This design was run with a modified .lib file in place of the original IHP SG13G2 PDK's. Gate delays, capacitances and power were changed (see the excerpt below), so these are not the results of the original IHP SG13G2. The PDK's .lef, .gds and wire RC files are unchanged.

===== src/rtl/systolic_tile_ctrl.sv =====
// Tile sequencer for a ROWS x COLS systolic MAC array: clear, skewed operand feed,
// wavefront flush and row-by-row result drain over a valid/ready handshake.
module systolic_tile_ctrl #(
   parameter int ROWS   = 4,
   parameter int COLS   = 4,
   parameter int K_MAX  = 256,
   parameter int ADDR_W = $clog2(K_MAX),
   parameter int ROW_W  = (ROWS > 1) ? $clog2(ROWS) : 1
) (
   input  logic              clk,
   input  logic              rst_n,
   input  logic              start,
   input  logic [ADDR_W:0]   k_len,
   output logic              busy,
   output logic              done,
   output logic              a_rd_en,
   output logic [ADDR_W-1:0] a_rd_addr,
   output logic              b_rd_en,
   output logic [ADDR_W-1:0] b_rd_addr,
   output logic [ROWS-1:0]   row_feed_en,
   output logic [COLS-1:0]   col_feed_en,
   output logic              acc_clr,
   output logic              res_valid,
   output logic [ROW_W-1:0]  res_row,
   input  logic              res_ready
);

   typedef enum logic [2:0] {
      S_IDLE  = 3'd0,
      S_CLEAR = 3'd1,
      S_FEED  = 3'd2,
      S_FLUSH = 3'd3,
      S_DRAIN = 3'd4,
      S_DONE  = 3'd5
   } state_t;

   // Flush covers buffer latency, both skews and the final PE cycle.
   localparam logic [ADDR_W:0]  FLUSH_LEN = (ADDR_W+1)'(ROWS + COLS);
   localparam logic [ADDR_W:0]  CNT_ONE   = (ADDR_W+1)'(1);
   localparam logic [ROW_W-1:0] LAST_ROW  = ROW_W'(ROWS - 1);

   state_t              state_q;
   logic [ADDR_W:0]     k_q;
   logic [ADDR_W:0]     cnt_q;
   logic [ADDR_W-1:0]   addr_q;
   logic                rd_en_q;
   logic                busy_q;
   logic                done_q;
   logic                acc_clr_q;
   logic                res_valid_q;
   logic [ROW_W-1:0]    row_q;
   logic [ROWS-1:0]     row_fe_q;
   logic [COLS-1:0]     col_fe_q;

   // Tile sequencing FSM; every output register is written alongside the state it belongs to.
   always_ff @(posedge clk or negedge rst_n) begin
      if (!rst_n) begin
         state_q     <= S_IDLE;
         k_q         <= '0;
         cnt_q       <= '0;
         addr_q      <= '0;
         rd_en_q     <= 1'b0;
         busy_q      <= 1'b0;
         done_q      <= 1'b0;
         acc_clr_q   <= 1'b0;
         res_valid_q <= 1'b0;
         row_q       <= '0;
      end else begin
         acc_clr_q <= 1'b0;
         done_q    <= 1'b0;
         case (state_q)
            S_IDLE: begin
               if (start) begin
                  busy_q <= 1'b1;
                  if (k_len != '0) begin
                     k_q       <= k_len;
                     state_q   <= S_CLEAR;
                     acc_clr_q <= 1'b1;
                  end else begin
                     state_q <= S_DONE;
                     done_q  <= 1'b1;
                  end
               end
            end
            S_CLEAR: begin
               state_q <= S_FEED;
               rd_en_q <= 1'b1;
               addr_q  <= '0;
               cnt_q   <= CNT_ONE;
            end
            S_FEED: begin
               // cnt_q is one wider than the address, so k_len = K_MAX exits cleanly.
               if (cnt_q == k_q) begin
                  state_q <= S_FLUSH;
                  rd_en_q <= 1'b0;
                  addr_q  <= '0;
                  cnt_q   <= CNT_ONE;
               end else begin
                  addr_q <= addr_q + ADDR_W'(1);
                  cnt_q  <= cnt_q + CNT_ONE;
               end
            end
            S_FLUSH: begin
               if (cnt_q == FLUSH_LEN) begin
                  state_q     <= S_DRAIN;
                  res_valid_q <= 1'b1;
                  row_q       <= '0;
                  cnt_q       <= '0;
               end else begin
                  cnt_q <= cnt_q + CNT_ONE;
               end
            end
            S_DRAIN: begin
               if (res_ready) begin
                  if (row_q == LAST_ROW) begin
                     state_q     <= S_DONE;
                     res_valid_q <= 1'b0;
                     row_q       <= '0;
                     done_q      <= 1'b1;
                  end else begin
                     row_q <= row_q + ROW_W'(1);
                  end
               end
            end
            S_DONE: begin
               state_q <= S_IDLE;
               busy_q  <= 1'b0;
            end
            default: begin
               state_q     <= S_IDLE;
               rd_en_q     <= 1'b0;
               busy_q      <= 1'b0;
               res_valid_q <= 1'b0;
               addr_q      <= '0;
               cnt_q       <= '0;
               row_q       <= '0;
            end
         endcase
      end
   end

   // Skew chains: lane n sees the read enable 1+n cycles later, free-running in every state.
   always_ff @(posedge clk or negedge rst_n) begin
      if (!rst_n) begin
         row_fe_q <= '0;
         col_fe_q <= '0;
      end else begin
         row_fe_q[0] <= rd_en_q;
         for (int r = 1; r < ROWS; r++) begin
            row_fe_q[r] <= row_fe_q[r-1];
         end
         col_fe_q[0] <= rd_en_q;
         for (int c = 1; c < COLS; c++) begin
            col_fe_q[c] <= col_fe_q[c-1];
         end
      end
   end

   assign busy        = busy_q;
   assign done        = done_q;
   assign a_rd_en     = rd_en_q;
   assign b_rd_en     = rd_en_q;
   assign a_rd_addr   = addr_q;
   assign b_rd_addr   = addr_q;
   assign row_feed_en = row_fe_q;
   assign col_feed_en = col_fe_q;
   assign acc_clr     = acc_clr_q;
   assign res_valid   = res_valid_q;
   assign res_row     = row_q;

endmodule


===== config.mk =====
export PLATFORM = ihp-sg13g2
export DESIGN_NAME = systolic_tile_ctrl
export DESIGN_NICKNAME = d
export VERILOG_FILES = /design/src/rtl/systolic_tile_ctrl.sv
export SDC_FILE = /design/constraint.sdc
export NUM_CORES = 1
export LEC_CHECK = 0
export ABC_AREA = 1
export BUFFER_PORTS_ARGS = -buffer_cell sg13g2_buf_2
export CAP_MARGIN = 40
export CORE_MARGIN = 25
export CORE_UTILIZATION = 55
export DETAILED_ROUTE_END_ITERATION = 10
export LIB_FILES = /design/modified/sg13g2_stdcell_typ_1p20V_25C.lib
export PLACE_DENSITY = 0.81
export SKIP_CTS_REPAIR_TIMING = 1
export SYNTH_ARGS = -nofsm -noshare
export SYNTH_HDL_FRONTEND = slang
export SYNTH_SLANG_ARGS = --single-unit

===== constraint.sdc =====
create_clock -name clk -period 0.8 [get_ports clk]
set_input_delay 0.08 -clock clk [delete_from_list [all_inputs] [get_ports clk]]
set_output_delay 0.08 -clock clk [all_outputs]
set_load 0.01 [all_outputs]

===== ihp-sg13g2_excerpts/config.mk =====
# From ihp-sg13g2/config.mk (excerpt)
# A value set with ?= is a default, which the design's own settings replace.
export DONT_USE_CELLS += \
sg13g2_lgcp_1 \
sg13g2_sighold \
sg13g2_slgcp_1 \
sg13g2_dfrbp_2
export IO_PLACER_V ?= Metal2
export IO_PLACER_H ?= Metal3
export MIN_ROUTING_LAYER    ?= Metal2
export MAX_ROUTING_LAYER    ?= Metal5

===== ihp-sg13g2_excerpts/tech.lef =====
# From ihp-sg13g2/lef/sg13g2_tech.lef (excerpt)
LAYER Metal1
  TYPE ROUTING ;
  DIRECTION HORIZONTAL ;
  PITCH 0.42 ;
  WIDTH 0.16 ;
END Metal1
LAYER Metal2
  TYPE ROUTING ;
  DIRECTION VERTICAL ;
  PITCH 0.48 ;
  WIDTH 0.20 ;
END Metal2
LAYER Metal3
  TYPE ROUTING ;
  DIRECTION HORIZONTAL ;
  PITCH 0.42 ;
  WIDTH 0.20 ;
END Metal3
LAYER Metal4
  TYPE ROUTING ;
  DIRECTION VERTICAL ;
  PITCH 0.48 ;
  WIDTH 0.20 ;
END Metal4
LAYER Metal5
  TYPE ROUTING ;
  DIRECTION HORIZONTAL ;
  PITCH 0.42 ;
  WIDTH 0.20 ;
END Metal5
# From ihp-sg13g2/lef/sg13g2_stdcell.lef (excerpt)
SITE CoreSite
  CLASS CORE ;
  SIZE 0.48 BY 3.78 ;
END CoreSite

===== ihp-sg13g2_excerpts/setRC.tcl =====
# From ihp-sg13g2/setRC.tcl (excerpt)
# Resistance in kohm and capacitance in pF, per um of wire. Final timing uses extracted values instead.
set_layer_rc -layer Metal2 -resistance 2.53519E-03 -capacitance 1.69121E-04
set_layer_rc -layer Metal3 -resistance 1.54329E-03 -capacitance 1.82832E-04
set_layer_rc -layer Metal4 -resistance 6.31424E-04 -capacitance 1.66454E-04
set_layer_rc -layer Metal5 -resistance 6.84051E-04 -capacitance 8.57431E-05
set_wire_rc -signal -resistance 2.07259E-03 -capacitance 1.73072E-04
set_wire_rc -clock -resistance 2.48603E-03 -capacitance 1.44812E-04

===== ihp-sg13g2_excerpts/modified/cells.lib =====
/* modified .lib (not the original values) */
/* An excerpt, not the whole library; the values are the modified ones that the flow read. It holds,
   for a selection of cell families, the type with the most instances after synthesis of the first
   run. It also covers part of the worst setup path after synthesis of the first run. Some of that
   path's arcs have their delay table, with only the index points near the path's slews and loads.
   Of an arc's conditions, only those that set its delay on the path are kept. Further tables are
   examples, with their first few index points only. Everything else is left out. */
/* /design/modified/sg13g2_stdcell_typ_1p20V_25C.lib (modified) */
library (sg13g2_stdcell_typ_1p20V_25C) {
  delay_model : table_lookup;
  capacitive_load_unit (1,pf);
  leakage_power_unit : "1pW";
  time_unit : "1ns";
  voltage_unit : "1V";
  nom_voltage : 1.2;
  power_lut_template (POWER_7x7ds1) {
    variable_1 : input_transition_time;
    variable_2 : total_output_net_capacitance;
  }
  lu_table_template (TIMING_DELAY_7x7ds1) {
    variable_1 : input_net_transition;
    variable_2 : total_output_net_capacitance;
  }
  power_lut_template (passive_POWER_7x1ds1) {
    variable_1 : input_transition_time;
  }
  cell (sg13g2_a21oi_1) {
    area : 9.072;
    cell_leakage_power : 241.546;
    pin (Y) {
      direction : "output";
      function : "!((A1*A2)+B1)";
      max_capacitance : 0.3;
    }
    pin (A1) {
      direction : "input";
      capacitance : 0.00289336;
      rise_capacitance : 0.00286648;
      fall_capacitance : 0.00292024;
    }
    pin (A2) {
      direction : "input";
      capacitance : 0.00292751;
      rise_capacitance : 0.00297199;
      fall_capacitance : 0.00288303;
    }
    pin (B1) {
      direction : "input";
      capacitance : 0.00276316;
      rise_capacitance : 0.00283085;
      fall_capacitance : 0.00269548;
    }
  }
  cell (sg13g2_a21oi_2) {
    area : 14.5152;
    pin (Y) {
      direction : "output";
      function : "!((A1*A2)+B1)";
      max_capacitance : 0.6;
      timing () {
        related_pin : "B1";
        timing_sense : negative_unate;
        timing_type : combinational;
        when : "(A1 * !A2)";
        cell_rise (TIMING_DELAY_7x7ds1) {
          index_1 ("0.0186, 0.0966");
          index_2 ("0.001, 0.0468");
          values ( \
            "0.0289434, 0.127583", \
            "0.0475591, 0.152952" \
          );
        }
      }
    }
    pin (A1) {
      direction : "input";
      capacitance : 0.00558052;
      rise_capacitance : 0.00552779;
      fall_capacitance : 0.00563324;
    }
    pin (A2) {
      direction : "input";
      capacitance : 0.00583707;
      rise_capacitance : 0.00592451;
      fall_capacitance : 0.00574963;
    }
    pin (B1) {
      direction : "input";
      capacitance : 0.00541451;
      rise_capacitance : 0.00555038;
      fall_capacitance : 0.00527862;
    }
  }
  cell (sg13g2_and2_1) {
    area : 9.072;
    cell_leakage_power : 295.862;
    pin (X) {
      direction : "output";
      function : "(A*B)";
      max_capacitance : 0.3;
      timing () {
        related_pin : "A";
        timing_sense : positive_unate;
        timing_type : combinational;
        cell_rise (TIMING_DELAY_7x7ds1) {
          index_1 ("0.0186, 0.0966");
          index_2 ("0.001, 0.0234");
          values ( \
            "0.0384525, 0.0783476", \
            "0.0571226, 0.0975821" \
          );
        }
      }
    }
    pin (A) {
      direction : "input";
      capacitance : 0.00261884;
      rise_capacitance : 0.0026207;
      fall_capacitance : 0.00261696;
    }
    pin (B) {
      direction : "input";
      capacitance : 0.0026122;
      rise_capacitance : 0.00266718;
      fall_capacitance : 0.00255722;
    }
  }
  cell (sg13g2_buf_1) {
    area : 7.2576;
    cell_leakage_power : 169.888;
    pin (X) {
      direction : "output";
      function : "A";
      max_capacitance : 0.3;
      timing () {
        related_pin : "A";
        timing_sense : positive_unate;
        timing_type : combinational;
        cell_rise (TIMING_DELAY_7x7ds1) {
          index_1 ("0.0186, 0.0966, 0.174");
          index_2 ("0.001, 0.0234, 0.039");
          values ( \
            "0.0462218, 0.107243, 0.147769", \
            "0.0771661, 0.138782, 0.179374", \
            "0.0965228, 0.158824, 0.199339" \
          );
        }
      }
    }
    pin (A) {
      direction : "input";
      capacitance : 0.00210495;
      rise_capacitance : 0.00213224;
      fall_capacitance : 0.00207767;
    }
  }
  cell (sg13g2_dfrbpq_1) {
    area : 48.9888;
    cell_leakage_power : 694.302;
    pin (Q) {
      direction : "output";
      function : "IQ";
      max_capacitance : 0.3;
      timing () {
        related_pin : "CLK";
        timing_sense : non_unate;
        timing_type : rising_edge;
        cell_rise (TIMING_DELAY_7x7ds1) {
          index_1 ("0.0186, 0.0966, 0.174");
          index_2 ("0.0234, 0.039");
          values ( \
            "0.192754, 0.230439", \
            "0.225941, 0.263727", \
            "0.248168, 0.285944" \
          );
        }
      }
    }
    pin (CLK) {
      direction : "input";
      capacitance : 0.00271429;
      rise_capacitance : 0.00290996;
      fall_capacitance : 0.002486;
      internal_power () {
        rise_power (passive_POWER_7x1ds1) {
          index_1 ("0.0186, 0.0966, 0.174");
          values ( \
            "0.0129248, 0.0124728, 0.0125037" \
          );
        }
      }
    }
    pin (D) {
      direction : "input";
      capacitance : 0.00139123;
      rise_capacitance : 0.00138134;
      fall_capacitance : 0.00140113;
    }
    pin (RESET_B) {
      direction : "input";
      capacitance : 0.00498493;
      rise_capacitance : 0.00499466;
      fall_capacitance : 0.00497681;
    }
    ff (IQ,IQN) {
      clear : "RESET_B'";
      clocked_on : "CLK";
      next_state : "D";
    }
  }
  cell (sg13g2_inv_1) {
    area : 5.4432;
    cell_leakage_power : 85.0543;
    pin (Y) {
      direction : "output";
      function : "!(A)";
      max_capacitance : 0.3;
    }
    pin (A) {
      direction : "input";
      capacitance : 0.0026954;
      rise_capacitance : 0.00274405;
      fall_capacitance : 0.00264677;
    }
  }
  cell (sg13g2_inv_4) {
    area : 10.8864;
    pin (Y) {
      direction : "output";
      function : "!(A)";
      max_capacitance : 1.2;
      timing () {
        related_pin : "A";
        timing_sense : negative_unate;
        timing_type : combinational;
        cell_fall (TIMING_DELAY_7x7ds1) {
          index_1 ("0.0966, 0.174, 0.3294");
          index_2 ("0.001, 0.0936, 0.156");
          values ( \
            "0.0294219, 0.108263, 0.143121", \
            "0.0367392, 0.139497, 0.180658", \
            "0.0458664, 0.186259, 0.23927" \
          );
        }
      }
    }
    pin (A) {
      direction : "input";
      capacitance : 0.0105478;
      rise_capacitance : 0.010737;
      fall_capacitance : 0.0103586;
    }
  }
  cell (sg13g2_mux2_1) {
    area : 18.144;
    cell_leakage_power : 625.701;
    pin (X) {
      direction : "output";
      function : "(!S*A0)+(S*A1)";
      max_capacitance : 0.3;
      timing () {
        related_pin : "A0";
        timing_sense : positive_unate;
        timing_type : combinational;
        cell_rise (TIMING_DELAY_7x7ds1) {
          index_1 ("0.0186, 0.0966, 0.174");
          index_2 ("0.001, 0.0234");
          values ( \
            "0.043547, 0.0824729", \
            "0.0631221, 0.102231", \
            "0.0764428, 0.116044" \
          );
        }
      }
    }
    pin (A0) {
      direction : "input";
      capacitance : 0.00291958;
      rise_capacitance : 0.00296416;
      fall_capacitance : 0.00287498;
    }
    pin (A1) {
      direction : "input";
      capacitance : 0.00302884;
      rise_capacitance : 0.00307325;
      fall_capacitance : 0.00298444;
    }
    pin (S) {
      direction : "input";
      capacitance : 0.00530283;
      rise_capacitance : 0.00535142;
      fall_capacitance : 0.00525423;
    }
  }
  cell (sg13g2_nand2_1) {
    area : 7.2576;
    cell_leakage_power : 138.118;
    pin (Y) {
      direction : "output";
      function : "!(A*B)";
      max_capacitance : 0.3;
      internal_power () {
        related_pin : "B";
        rise_power (POWER_7x7ds1) {
          index_1 ("0.0186, 0.0966");
          index_2 ("0.001, 0.0234");
          values ( \
            "0.00264705, 0.00284726", \
            "0.00244003, 0.00266253" \
          );
        }
      }
    }
    pin (A) {
      direction : "input";
      capacitance : 0.0032611;
      rise_capacitance : 0.00330823;
      fall_capacitance : 0.00321397;
    }
    pin (B) {
      direction : "input";
      capacitance : 0.00336528;
      rise_capacitance : 0.00349851;
      fall_capacitance : 0.00323203;
    }
  }
  cell (sg13g2_nand2_2) {
    area : 10.8864;
    pin (Y) {
      direction : "output";
      function : "!(A*B)";
      max_capacitance : 0.6;
      timing () {
        related_pin : "A";
        timing_sense : negative_unate;
        timing_type : combinational;
        cell_fall (TIMING_DELAY_7x7ds1) {
          index_1 ("0.0186, 0.0966, 0.174");
          index_2 ("0.001, 0.0468");
          values ( \
            "0.0158226, 0.0732376", \
            "0.0277386, 0.0968345", \
            "0.0344619, 0.117331" \
          );
        }
      }
    }
    pin (A) {
      direction : "input";
      capacitance : 0.00631853;
      rise_capacitance : 0.00642317;
      fall_capacitance : 0.0062139;
    }
    pin (B) {
      direction : "input";
      capacitance : 0.00645584;
      rise_capacitance : 0.00672611;
      fall_capacitance : 0.00618556;
    }
  }
  cell (sg13g2_nor2_1) {
    area : 7.2576;
    cell_leakage_power : 150.921;
    pin (Y) {
      direction : "output";
      function : "!(A+B)";
      max_capacitance : 0.3;
    }
    pin (A) {
      direction : "input";
      capacitance : 0.00246295;
      rise_capacitance : 0.00243987;
      fall_capacitance : 0.00248604;
    }
    pin (B) {
      direction : "input";
      capacitance : 0.00236444;
      rise_capacitance : 0.00242414;
      fall_capacitance : 0.00230473;
    }
  }
  cell (sg13g2_nor2_2) {
    area : 10.8864;
    pin (Y) {
      direction : "output";
      function : "!(A+B)";
      max_capacitance : 0.3;
      timing () {
        related_pin : "B";
        timing_sense : negative_unate;
        timing_type : combinational;
        cell_rise (TIMING_DELAY_7x7ds1) {
          index_1 ("0.0186, 0.0966");
          index_2 ("0.001, 0.0234");
          values ( \
            "0.0236063, 0.0754811", \
            "0.0392045, 0.101264" \
          );
        }
      }
    }
    pin (A) {
      direction : "input";
      capacitance : 0.00470069;
      rise_capacitance : 0.00466366;
      fall_capacitance : 0.00473772;
    }
    pin (B) {
      direction : "input";
      capacitance : 0.0045395;
      rise_capacitance : 0.00465841;
      fall_capacitance : 0.00442058;
    }
  }
  cell (sg13g2_o21ai_1) {
    area : 9.072;
    cell_leakage_power : 265.944;
    pin (Y) {
      direction : "output";
      function : "!((A1+A2)*B1)";
      max_capacitance : 0.3;
      timing () {
        related_pin : "A2";
        timing_sense : negative_unate;
        timing_type : combinational;
        cell_rise (TIMING_DELAY_7x7ds1) {
          index_1 ("0.0186, 0.0966");
          index_2 ("0.001, 0.0234");
          values ( \
            "0.0339206, 0.125491", \
            "0.0509805, 0.146155" \
          );
        }
      }
    }
    pin (A1) {
      direction : "input";
      capacitance : 0.00380985;
      rise_capacitance : 0.00391452;
      fall_capacitance : 0.00370518;
    }
    pin (A2) {
      direction : "input";
      capacitance : 0.00377488;
      rise_capacitance : 0.00398612;
      fall_capacitance : 0.00356364;
    }
    pin (B1) {
      direction : "input";
      capacitance : 0.00362688;
      rise_capacitance : 0.00372857;
      fall_capacitance : 0.00352519;
    }
  }
  cell (sg13g2_xnor2_1) {
    area : 14.5152;
    cell_leakage_power : 414.854;
    pin (Y) {
      direction : "output";
      function : "!(A^B)";
      max_capacitance : 0.3;
      timing () {
        related_pin : "A";
        timing_sense : non_unate;
        timing_type : combinational;
        cell_rise (TIMING_DELAY_7x7ds1) {
          index_1 ("0.0186, 0.0966, 0.174");
          index_2 ("0.001, 0.0234");
          values ( \
            "0.0359014, 0.123034", \
            "0.0540789, 0.144265", \
            "0.0653712, 0.162602" \
          );
        }
      }
      internal_power () {
        related_pin : "B";
        rise_power (POWER_7x7ds1) {
          index_1 ("0.0186, 0.0966, 0.174");
          index_2 ("0.001, 0.0234, 0.039");
          values ( \
            "0.00946605, 0.0094267, 0.00921194", \
            "0.00906479, 0.00925239, 0.0092068", \
            "0.00907143, 0.00926898, 0.00920354" \
          );
        }
      }
    }
    pin (A) {
      direction : "input";
      capacitance : 0.00505961;
      rise_capacitance : 0.00508948;
      fall_capacitance : 0.00502974;
    }
    pin (B) {
      direction : "input";
      capacitance : 0.00457948;
      rise_capacitance : 0.00459865;
      fall_capacitance : 0.00456031;
    }
  }
}

# results with the modified .lib
* After elaboration in Yosys (flattened, before gate mapping)
Index checks and enable logic that the tools add are counted.
** Word-level totals
- Register bits :: 44
- Bits in latches :: 0
- RAM bits :: 0
- ROM bits :: 0
- Input port bits :: 13
- Output and inout bits :: 32
- Word-level logic and storage cells :: 75
- Memories :: 0
** Cells by class
- $add $sub $neg :: 3
- Multiply operators :: 0
- Divide/modulo/power cells :: 0
- $lt $le $gt $ge :: 0
- Equal/unequal tests :: 13
- Shift-type cells :: 0
- Multiplexer cells :: 32
- Bitwise gates (word level) :: 3
- Reductions and logical operators :: 12
** Operators with widths (number)
- $pmux 9 s4 :: 1
- $mux 3 :: 6
- $mux 9 :: 2
- $pmux 8 s2 :: 1
- $pmux 3 s5 :: 1
- $mux 1 :: 12
- $reduce_or 4->1 :: 3
- $ne 2x2->1 const B :: 5
- $add 9x1->9 const B :: 1
- $eq 9x4->1 const B :: 1
- $eq 9x9->1 :: 1
- $reduce_bool 9->1 :: 1
- $add 8x1->8 const B :: 1
- $mux 8 :: 1
- $eq 3x2->1 const B :: 2
- $eq 3x3->1 const B :: 2
- $mux 2 :: 3
- $pmux 1 s3 :: 2
- $pmux 2 s3 :: 1
- $reduce_and 3->1 :: 2
- $reduce_and 5->1 :: 1
- $pmux 1 s2 :: 2
- $reduce_and 2->1 :: 2
- $reduce_and 4->1 :: 1
- other kinds (6) :: 8

* Longest topological paths before layout
Gate-level depths: netlist of the first run.
- Depth in word-level cells :: 4
- Mapped depth :: 11
- Mapped depth without buffers :: 10

* Worst setup path after synthesis of the first run
Ideal clock, no wire load.
- Kind :: register -> register
- From :: register state_q[0]
- To :: register cnt_q[6]
- Library setup time :: 0.102 ns
- Data arrival time :: 0.591 ns
- Required time :: 0.698 ns
- Path slack :: 0.107 ns
- Cell stages (with the launch flop) :: 9
- Path buffers :: 0
- Period minus slack after synthesis :: 0.693 ns
- Cell sequence :: dfrbpq_1 inv_4 o21ai_1 nand3_1 nor2_2 nand2_1 nand2_1 nand2_2 a21oi_2
** On the way
- Word-level cells in the longest chain between the ends :: 3
- Elaborated cells between the ends (all ways) :: 8
- Classes of those cells :: eq/ne: 5; mux: 1; reduce/logical: 2
** RTL lines
- start: declaration :: line 42 : state_t state_q;
- start signal: assignment :: line 58 : state_q <= S_IDLE;
- start signal: assignment :: line 77 : state_q <= S_CLEAR;
- start signal: assignment :: line 80 : state_q <= S_DONE;
- $eq 3x3->1 or $logic_not 3->1 (tied branches) :: line 71 : case (state_q)
- $reduce_or 3->1 (no source line)
- $pmux 9 s4 :: line 71
- end signal: assignment :: line 100 : cnt_q <= cnt_q + CNT_ONE;
- end signal: assignment :: line 110 : cnt_q <= cnt_q + CNT_ONE;
- end: declaration :: line 44 : logic [ADDR_W:0] cnt_q;
Several ways; a longest one is shown, not always the timed one.
A chain may end at the register's enable or synchronous reset.

* Final worst setup path of the first run
- From :: register state_q[1]
- To :: register cnt_q[4]
Same word-level chain as after synthesis.

* Cells and area after synthesis of the first run, for the excerpt's cell types
** Instances and area
- nand2_1 :: number 54, area of all instances 391.9 um2
- dfrbpq_1 :: number 40, area of all instances 1959.6 um2
- inv_1 :: number 21, area of all instances 114.3 um2
- xnor2_1 :: number 13, area of all instances 188.7 um2
- buf_1 :: number 13, area of all instances 94.3 um2
- nor2_1 :: number 13, area of all instances 94.3 um2
- o21ai_1 :: number 12, area of all instances 108.9 um2
- a21oi_1 :: number 9, area of all instances 81.6 um2
- mux2_1 :: number 8, area of all instances 145.2 um2
- nor2_2 :: number 5, area of all instances 54.4 um2
- a21oi_2 :: number 4, area of all instances 58.1 um2
- nand2_2 :: number 4, area of all instances 43.5 um2
- inv_4 :: number 2, area of all instances 21.8 um2
- and2_1 :: number 2, area of all instances 18.1 um2
- other types (11) :: number 43, area of all instances 453.6 um2
- all cells :: number 243, area of all instances 3828.4 um2

* Worst setup path after synthesis of the first run, arc by arc
Ideal clock, no wire load.
** Start of the path
- Kind :: register -> register
- Launch clock arrival :: 0.0000 ns
** Arcs
- dfrbpq_1 :: timing arc CLK -> Q, edges rise -> rise, input slew 0.0000 ns, output load 0.0270 pF, arc delay 0.1935 ns
- inv_4 :: timing arc A -> Y, edges rise -> fall, input slew 0.1022 ns, output load 0.0068 pF, arc delay 0.0350 ns
- o21ai_1 :: timing arc A2 -> Y, edges fall -> rise, input slew 0.0232 ns, output load 0.0191 pF, arc delay 0.1090 ns
- nand3_1 :: timing arc A -> Y, edges rise -> fall, input slew 0.1284 ns, output load 0.0122 pF, arc delay 0.0877 ns
- nor2_2 :: timing arc B -> Y, edges fall -> rise, input slew 0.0777 ns, output load 0.0112 pF, arc delay 0.0626 ns
- nand2_1 :: timing arc A -> Y, edges rise -> fall, input slew 0.0553 ns, output load 0.0032 pF, arc delay 0.0291 ns
- nand2_1 :: timing arc A -> Y, edges fall -> rise, input slew 0.0215 ns, output load 0.0064 pF, arc delay 0.0224 ns
- nand2_2 :: timing arc A -> Y, edges rise -> fall, input slew 0.0244 ns, output load 0.0053 pF, arc delay 0.0222 ns
- a21oi_2 :: timing arc B1 -> Y, edges fall -> rise, input slew 0.0168 ns, output load 0.0014 pF, arc delay 0.0293 ns
** At the end point
- Data arrival time :: 0.5907 ns
- Required time :: 0.6980 ns
- Path slack :: 0.1072 ns

# results with the modified .lib
==> results.md, run 1 <==
- Fin crit share: 0.920
- Share of power burned in the clock network: 0.128
- Total vias in the final route: 1,739
- Largest voltage drop on the vdd net: 0.0101 V
- Transition time at the pin with the least slew margin: 0.196 ns
- Setup slack of the most critical reg-to-reg path: 0.06 ns
- Ports placed on the boundary: 45
- Initial antenna violation count: 0
- Clock tree from TritonCTS: built
- Detailed-route DRC error count: 0
- Clock latency on the worst-skew pair: 0.20 ns
- Metal2 Wirelength: 4100 um
- Pwr Density: 1580 nW/um^2
- Final setup TNS: 0 ns
- Post-layout net count: 327
- IO buf count: 44
- Critical path required time: 0.89 ns
- Pin count of the biggest net entering global routing: 9
- Dpl cell area: 4320 um^2
- Critical path type: register to register
- Net switching component of the power: 1.66 mW
- Antenna violation net count after detailed routing: 0
- Clock transition time at the flip-flop clock pins of the worst setup and hold paths: 0.04 ns
- Final cell utilization of the core: 0.702
- Flop and latch count out of synthesis: 40
- Cell area after synthesis: 3830 um^2
- Finished layout cell area: 4600 um^2
- Final setup fails: 0
- Post-synth top area share: 0.512
- Vertical die dimension: 133 um
- Synth Instances: 243
- Kind of end point of the critical path: register
- Final Max Slew Viols: 0
- Max-fanout violation count: 0
- Combined global-route utilization of all metal layers: 0.0546
- Clock skew: 0.00403 ns
- Clock Root Buffer: sg13g2_buf_4
- Share of total power in combinational logic: 0.300
- Mapped Nets: 256
- Count of distinct cell types in the synthesized netlist: 25
- Post-Route WL: 6980 um
- Count of standard-cell rows: 21
- Pre-antenna DRT Iters: 4
- Maximum clock frequency: 1360 MHz
- Effective utilization at floorplan: 0.584
- Unrepaired setup endpoints after global routing: no
- Area of the die: 17,800 um^2
- First-pass GRT wire length: 10,700 um
- Global-route congestion overflow total: 0
- Number of levels the H-tree was split into: 3
- Maximum net fanout on the critical path: 6
- Status: finished clean
- Share of final-layout standard cells stronger than drive strength 1: 0.269
- Gpl congestion: 0.514
- Final count of hold timing violations: 0
- Worst max-slew margin expressed relative to the limit: 0.922
- Antenna diode count: 0
- Final-layout worst hold slack: 0.0264 ns
- Average cell area after synthesis: 15.8 um^2
- Via count of the first global-routing pass: 1,722
- Area inside the core boundary: 6550 um^2
- Most repeated cell in the gate-level netlist after synthesis: sg13g2_nand2_1
- Drt initial violations: 117
- Class of the tightest hold or removal check: primary input to register
- Post-synth top area cell: sg13g2_dfrbpq_1
- Top_reg_cell synth: sg13g2_dfrbpq_1
- Number of tap cells inserted: 0
- Static Leakage: 277 nW
- Yosys synthesis warning count: 1
- Clk sinks: 40
- Most used standard cells in the synthesized netlist: 54 x sg13g2_nand2_1, 40 x sg13g2_dfrbpq_1, 21 x sg13g2_inv_1, 14 x sg13g2_nand3_1
- Share of the yosys chip area belonging to registers: 0.512
- Width of the die: 133 um
- Metal3 layer wire length in the routed design: 2610 um
- Main area contributors after synthesis: sg13g2_dfrbpq_1 51%, sg13g2_nand2_1 10%, sg13g2_xnor2_1 4.9%
- Clock tree buffer depth: 2
- Arrival time worst endpoint: 0.83 ns
- Post-DP HPWL: 5600 um
- Routed length per instance: 22.4 um
- Sw frac: 0.228
- Final period demand of the worst path: 0.736 ns
- DR vias/cell: 5.57
- Cts bufs inserted: 9
- Max-capacitance violation count: 0
- Sequential fraction of design power: 0.572
- Worst setup SP type: register
- Area delta synth->final: 20.2%
- Internal: 5.60 mW
- Amount of wire on Metal4 after detailed routing: 248 um
==> layout by cell type, fill, tap and decap left out <==
| master | count |
|---|---|
| sg13g2_a21o_1 | 2 |
| sg13g2_a21oi_1 | 9 |
| sg13g2_a21oi_2 | 4 |
| sg13g2_and2_1 | 2 |
| sg13g2_and3_1 | 1 |
| sg13g2_buf_1 | 17 |
| sg13g2_buf_2 | 46 |
| sg13g2_buf_4 | 9 |
| sg13g2_buf_8 | 5 |
| sg13g2_dfrbpq_1 | 36 |
| sg13g2_dfrbpq_2 | 4 |
| sg13g2_dlygate4sd3_1 | 7 |
| sg13g2_inv_1 | 21 |
| sg13g2_inv_2 | 4 |
| sg13g2_inv_4 | 2 |
| sg13g2_mux2_1 | 8 |
| sg13g2_nand2_1 | 53 |
| sg13g2_nand2_2 | 5 |
| sg13g2_nand2b_1 | 6 |
| sg13g2_nand3_1 | 14 |
| sg13g2_nand3b_1 | 1 |
| sg13g2_nand4_1 | 3 |
| sg13g2_nor2_1 | 13 |
| sg13g2_nor2_2 | 5 |
| sg13g2_nor2b_1 | 1 |
| sg13g2_nor3_1 | 5 |
| sg13g2_o21ai_1 | 12 |
| sg13g2_xnor2_1 | 13 |
| sg13g2_xor2_1 | 4 |
==> cells by family after synthesis <==
kind of cell           Yosys count  synth area share
AO/OA/AOI/OAI                   27            0.0716
XOR/XNOR                        17            0.0645
buffers and inverters           42            0.0801
flip-flops                      40             0.512
multiplexers                     8            0.0379
AND/OR/NAND/NOR                109             0.234
==> stage by stage <==
step           worst slack, ns  cells  power (mW)
2_1_floorplan            0.107    243        5.60
3_3_place_gp            0.0410    292        6.23
3_5_place_dp            0.0191    292        6.26
4_1_cts                0.00266    301        7.19
5_1_grt                0.00676    312        7.60
6_report                0.0637    312        7.26
==> layout make-up <==
| class | instances | area [um^2] |
|---|---|---|
| inverter | 27 | 165 |
| clock buffer | 9 | 131 |
| multi-input combinational | 161 | 1570 |
| timing repair buffer | 75 | 773 |
| fill | 329 | 1950 |
| sequential | 40 | 1970 |
==> state kept, by name (all words and copies together), names as in the netlist <==
register and flops:
col_feed_en 4, acc_clr 1, res_row 2, done 1, a_rd_en 1, res_valid 1
a_rd_addr 8, k_q 9, busy 1, cnt_q 9, state_q 3
==> worst max-delay path, cell delays in order, from the launching register on <==
cell	delay [ns]
sg13g2_dfrbpq_1	0.21
sg13g2_inv_1	0.07
sg13g2_o21ai_1	0.07
sg13g2_nand3_1	0.09
sg13g2_buf_1	0.09
sg13g2_xnor2_1	0.06
sg13g2_a21oi_1	0.04
==> power by group through the flow <==
stage / combinational [mW] / sequential [mW] / clock, mW
final: 2.18 / 4.15 / 0.928
after global routing: 2.38 / 4.19 / 1.03
after CTS: 2.10 / 4.14 / 0.955
after detailed placement: 2.08 / 4.18 / 0
after global placement: 2.08 / 4.15 / 0
after floorplan: 1.45 / 4.15 / 0
==> worst paths after layout <==
| kind | to | from | cells past startpoint |
|---|---|---|---|
| max | cnt_q[4] | state_q[1] | 6 |
| max reg2reg | cnt_q[4] | state_q[1] | 6 |
| min in group asynchronous | busy | rst_n | 1 |
| min | k_q[4] | k_len[4] | 2 |
| min reg2reg | col_feed_en[1] | col_feed_en[0] | 0 |
| max in group asynchronous | k_q[1] | rst_n | 2 |
==> metal layers <==
metal,share of wire,track usage,vias up
Metal1,-,-,943
Metal2,0.59,0.150,748
Metal3,0.37,0.0766,46
Metal4,0.036,0.00104,2
Metal5,0.0029,0,-
Power figures use the tool's default switching activity.
==> run 2: changes to the inputs <==
--- a/config.mk
+++ b/config.mk
@@ -13,6 +13,7 @@
 export DETAILED_ROUTE_END_ITERATION = 10
 export LIB_FILES = /design/modified/sg13g2_stdcell_typ_1p20V_25C.lib
 export PLACE_DENSITY = 0.81
+export RECOVER_POWER = 100
 export SKIP_CTS_REPAIR_TIMING = 1
 export SYNTH_ARGS = -nofsm -noshare
 export SYNTH_HDL_FRONTEND = slang
# results with the modified .lib
==> results.md, run 2 (synthesis results as in run 1) <==
- Post-DP HPWL: 5600 um (unchanged)
- Width of the die: 133 um (unchanged)
- Antenna diode count: 0 (unchanged)
- IO buf count: 44 (unchanged)
- Kind of cell with the highest combined delay on the critical path: flip-flops
- Clock tree buffer depth: 2 (unchanged)
- Area of the die: 17,800 um^2 (unchanged)
- Critical path required time: 0.89 ns (about the same)
- Combined global-route utilization of all metal layers: 0.0546 (unchanged)
- Buf/Inv on CP: 1 (-1)
- Pre-antenna DRT Iters: 4 (unchanged)
- Maximum net fanout on the critical path: 6 (unchanged)
- Antenna violation net count after detailed routing: 0 (unchanged)
- Worst max-slew margin expressed relative to the limit: 0.916 (-0.00586)
- Effective utilization at floorplan: 0.584 (unchanged)
- Critical path type: register to register
- Start point of the worst hold path: k_len[4]
- Static Leakage: 281 nW (+1.4%)
- Clock skew: 0.00366 ns (-0.000370 ns)
- Ports placed on the boundary: 45 (unchanged)
- Count of standard-cell rows: 21 (unchanged)
- Final setup TNS: 0 ns (unchanged)
- Clock Root Buffer: sg13g2_buf_4
- Routed length per instance: 22.3 um (-0.23%)
- Number of levels the H-tree was split into: 3 (unchanged)
- Worst setup SP type: register
- Amount of wire on Metal4 after detailed routing: 188 um (-24%)
- Most common library cell in the layout ignoring fill and taps: sg13g2_nand2_1
- Global-route congestion overflow total: 0 (unchanged)
- Routing usage on Metal3: 0.0766 (unchanged)
- Unrepaired setup endpoints after global routing: no
- Global Route Metal2 Usage: 0.150 (unchanged)
- Detailed-route DRC error count: 0 (unchanged)
- Gpl congestion: 0.514 (unchanged)
- Area inside the core boundary: 6550 um^2 (unchanged)
- Arrival time worst endpoint: 0.83 ns (about the same)
- Final cell utilization of the core: 0.686 (-0.0163)
- DR vias/cell: 5.56 (-0.17%)
- Number of tap cells inserted: 0 (unchanged)
- Busiest layer in global routing: Metal2
- Pwr Density: 1600 nW/um^2 (+1.2%)
- Cts bufs inserted: 9 (unchanged)
- Final count of hold timing violations: 0 (unchanged)
- Area delta synth->final: 17.4%
- Post-layout net count: 327 (unchanged)
- Final period demand of the worst path: 0.744 ns (+0.00730 ns)
- Final-layout worst hold slack: 0.0247 ns (-0.00167 ns)
- First-pass GRT wire length: 10,700 um (unchanged)
- Crit path cell chain: inv_1 -> o21ai_1 -> nand2_1 -> nor2_1 -> xnor2_1 -> a21oi_1
- Vertical die dimension: 133 um (unchanged)
- Total vias in the final route: 1,736 (-0.17%)
- Status: finished clean
- Peak per-stage delay on the critical path: 0.21 ns (about the same)
- Fin crit share: 0.930 (+0.00912)
- Clock tree from TritonCTS: built
- Kind of end point of the critical path: register
- Max-capacitance violation count: 0 (unchanged)
- Via count of the first global-routing pass: 1,722 (unchanged)
- Pin count of the biggest net entering global routing: 9 (unchanged)
- Clock transition time at the flip-flop clock pins of the worst setup and hold paths: 0.04 ns (about the same)
- Post-route total power: 7.18 mW (-1.1%)
- Metal2 Wirelength: 4130 um (+0.76%)
- Reg2reg start: state_q[1]
- Clk sinks: 40 (unchanged)
- Final Max Slew Viols: 0 (unchanged)
- Largest voltage drop on the vdd net: 0.0101 V (about the same)
- Clock latency on the worst-skew pair: 0.20 ns (about the same)
- Max-fanout violation count: 0 (unchanged)
- Final setup fails: 0 (unchanged)
- Most frequent cells in the layout: 54 x sg13g2_nand2_1, 52 x sg13g2_buf_1, 36 x sg13g2_dfrbpq_1
- Slowest stage cell, crit path: sg13g2_dfrbpq_1
- Transition time at the pin with the least slew margin: 0.210 ns (+0.0147 ns)
- Initial antenna violation count: 0 (unchanged)
- Origin of the worst setup path: state_q[1]
- Post-Route WL: 6970 um (-0.23%)
- Class of the tightest hold or removal check: primary input to register
- Share of final-layout standard cells stronger than drive strength 1: 0.147 (-0.122)
- Drt initial violations: 109 (-6.8%)
- Metal4 capacity usage during global routing: 0.00104 (unchanged)
- Maximum clock frequency: 1340 MHz (-0.98%)
- Metal3 layer wire length in the routed design: 2640 um (+1.3%)
[run 2: cell count changes in the layout (fill, tap and decap cells not counted), moves of 2 or more]
cell	previous run	this run
sg13g2_buf_2	46	13
sg13g2_a21oi_1	9	11
sg13g2_buf_1	17	52
sg13g2_buf_8	5	3
sg13g2_a21oi_2	4	2
[run 2: final timing paths]
path	endpoint	slack, ns	cells past startpoint
max reg2reg	a_rd_addr[3]	0.06	6
min reg2reg	col_feed_en[1]	0.19	0
min in group asynchronous	busy	0.15	1
min	k_q[4]	0.02	2
max in group asynchronous	cnt_q[5]	0.18	3
max	a_rd_addr[3]	0.06	6
[run 2: worst register-to-register path, stage by stage, from the launching register on]
cell	delay, ns
sg13g2_dfrbpq_1	0.21
sg13g2_inv_1	0.07
sg13g2_o21ai_1	0.06
sg13g2_nand2_1	0.09
sg13g2_nor2_1	0.09
sg13g2_xnor2_1	0.05
sg13g2_a21oi_1	0.06
[run 2: final cells by class]
type,count,area (um^2)
clock buffers,9,131
fillers,346,2060
inverters,27,165
multi-input cells,161,1550
flip-flops and latches,40,1970
repair buffers,75,680
[run 2: power by group]
part | total, mW | switching, mW | internal [mW]
Sequential | 4.15 | 0.221 | 3.93
Clock | 0.931 | 0.416 | 0.515
Combinational | 2.10 | 1.01 | 1.09
[run 2: routing by layer]
layer,share of wire,vias to the layer above
Metal1,-,945
Metal2,0.59,758
Metal3,0.38,33
Metal4,0.027,0
Metal5,0,-
[run 2: stage by stage]
| stage | area [um^2] | worst slack [ns] | cells |
|---|---|---|---|
| 6_report | 4490 | 0.0564 | 312 |
| 3_3_place_gp | 4320 | 0.0410 | 292 |
| 2_1_floorplan | 3830 | 0.107 | 243 |
| 5_1_grt | 4490 | 0.00803 | 312 |
| 3_5_place_dp | 4320 | 0.0191 | 292 |
| 4_1_cts | 4450 | 0.00266 | 301 |
==> run 3: changes to the inputs <==
==> constraint.sdc (replaced) <==
create_clock -name clk -period 0.82 [get_ports clk]
set_input_delay 0.082 -clock clk [delete_from_list [all_inputs] [get_ports clk]]
set_output_delay 0.082 -clock clk [all_outputs]
set_load 0.01 [all_outputs]
# results with the modified .lib
==> results.md, run 3 (synthesis results as in run 1) <==
- Combined global-route utilization of all metal layers: 0.0522 (-0.00244)
- Number of levels the H-tree was split into: 3 (unchanged)
- Area of the multi-input gates: 1550 um^2 (unchanged)
- Fill cell count: 314 (-9.2%)
- Ports placed on the boundary: 45 (unchanged)
- Clock tree from TritonCTS: built
- Drt initial violations: 83 (-24%)
- Setup slack of the most critical reg-to-reg path: 0.06 ns (about the same)
- Final setup TNS: 0 ns (unchanged)
- Effective utilization at floorplan: 0.584 (unchanged)
- Post-DP HPWL: 5300 um (-5.4%)
- Clock tree buffer depth: 2 (unchanged)
- Max-fanout violation count: 0 (unchanged)
- Antenna violation net count after detailed routing: 0 (unchanged)
- Width of the die: 133 um (unchanged)
- Highest layer used for signal routing: Metal4
- Clock Root Buffer: sg13g2_buf_4
- Clock skew: 0.00388 ns (+0.000228 ns)
- Post-layout net count: 324 (-0.92%)
- Antenna diode count: 0 (unchanged)
- Routed length per instance: 21.6 um (-3.1%)
- Pwr Density: 1550 nW/um^2 (-3.0%)
- Clk sinks: 40 (unchanged)
- Cts bufs inserted: 9 (unchanged)
- Most frequent cells in the layout: 53 x sg13g2_nand2_1, 50 x sg13g2_buf_1, 38 x sg13g2_dfrbpq_1
- Final Max Slew Viols: 0 (unchanged)
- Final period demand of the worst path: 0.758 ns (+0.0142 ns)
- Non-filler instance count after layout: 309 (-0.96%)
- Area of the die: 17,800 um^2 (unchanged)
- Arrival time worst endpoint: 0.86 ns (+0.03 ns)
- Clock transition time at the flip-flop clock pins of the worst setup and hold paths: 0.04 ns (about the same)
- Status: finished clean
- Area inside the core boundary: 6550 um^2 (unchanged)
- Maximum clock frequency: 1320 MHz (-1.9%)
- Most common library cell in the layout ignoring fill and taps: sg13g2_nand2_1
- IO buf count: 44 (unchanged)
- Via count of the first global-routing pass: 1,691 (-1.8%)
- Pre-antenna DRT Iters: 4 (unchanged)
- Share of final-layout standard cells stronger than drive strength 1: 0.136 (-0.0115)
- Worst setup SP type: register
- Global-route congestion overflow total: 0 (unchanged)
- DR vias/cell: 5.49 (-1.4%)
- Largest voltage drop on the vdd net: 0.0148 V (+46%)
- Inst Count DP: 290 (-0.68%)
- Class of the tightest hold or removal check: primary input to register
- Count of standard-cell rows: 21 (unchanged)
- Post-Route WL: 6680 um (-4.0%)
- Clock latency on the worst-skew pair: 0.20 ns (about the same)
- Metal3 layer wire length in the routed design: 2730 um (+3.3%)
- Critical path required time: 0.93 ns (+0.04 ns)
- Total vias in the final route: 1,695 (-2.4%)
- Kind of end point of the critical path: register
- Critical path type: register to register
- Static Leakage: 302 nW (+7.3%)
- Pin count of the biggest net entering global routing: 9 (unchanged)
- Fin crit share: 0.924 (-0.00541)
- Max-capacitance violation count: 0 (unchanged)
- Gpl congestion: 0.507 (-1.3%)
- Vertical die dimension: 133 um (unchanged)
- Maximum net fanout on the critical path: 6 (unchanged)
- Post-route total power: 6.92 mW (-3.6%)
- Final setup fails: 0 (unchanged)
- Metal2 Wirelength: 3830 um (-7.4%)
- Final count of hold timing violations: 0 (unchanged)
- Number of tap cells inserted: 0 (unchanged)
- Initial antenna violation count: 0 (unchanged)
- Transition time at the pin with the least slew margin: 0.198 ns (-0.0125 ns)
- First-pass GRT wire length: 10,200 um (-5.4%)
- Area delta synth->final: 16.6%
- Unrepaired setup endpoints after global routing: no
- Worst max-slew margin expressed relative to the limit: 0.921 (+0.00499)
- Detailed-route DRC error count: 0 (unchanged)
- Amount of wire on Metal4 after detailed routing: 125 um (-34%)
- FF/Latch Area: 1960 um^2 (-0.18%)
## run 3: power by group
group          total, mW  switching [mW]  internal (mW)
clock              0.895           0.392          0.502
combinational       1.97           0.956           1.02
sequential          4.05           0.221           3.83
total               6.92            1.57           5.35
## run 3: final cells by class
cell class / count / area share
clock buffers: 9 / 0.0293
inverters: 27 / 0.0370
multi-input cells: 161 / 0.347
flip-flops and latches: 40 / 0.440
repair buffers: 72 / 0.147
## run 3: metrics by stage
stage | util | instance area, um^2 | hold WS (ns) | setup slack [ns]
after floorplan | - | 3830 | 0.147 | 0.127
after global placement | 0.651 | 4260 | 0.175 | 0.0638
after detailed placement | 0.651 | 4260 | 0.178 | 0.0473
after CTS | 0.671 | 4390 | -0.00357 | 0.0232
after global routing | 0.681 | 4470 | 0.0000780 | 0.00637
final | 0.681 | 4470 | 0.0205 | 0.0622
## run 3: critical path, stage by stage (launching register included)
cell and delay (ns):
sg13g2_dfrbpq_2 0.18, sg13g2_inv_2 0.04, sg13g2_nand2_2 0.05, sg13g2_nor2_2 0.05
sg13g2_nand2_1 0.04, sg13g2_inv_1 0.05, sg13g2_nand2_2 0.07, sg13g2_buf_4 0.10
sg13g2_mux2_1 0.07
## run 3: worst paths after layout
check | start | cells after the start | endpoint
setup / recovery | state_q[2] | 8 | k_q[8]
hold / removal | start | 3 | done
setup reg to reg | state_q[2] | 8 | k_q[8]
hold reg to reg | col_feed_en[2] | 0 | col_feed_en[3]
max in group asynchronous | rst_n | 3 | k_q[3]
min in group asynchronous | rst_n | 2 | a_rd_addr[7]
## run 3: metal layers
metal,GRT usage,vias up
Metal2,0.134,735
Metal3,0.0806,32
Metal4,0,0
Metal5,0,-
Metal1,-,928
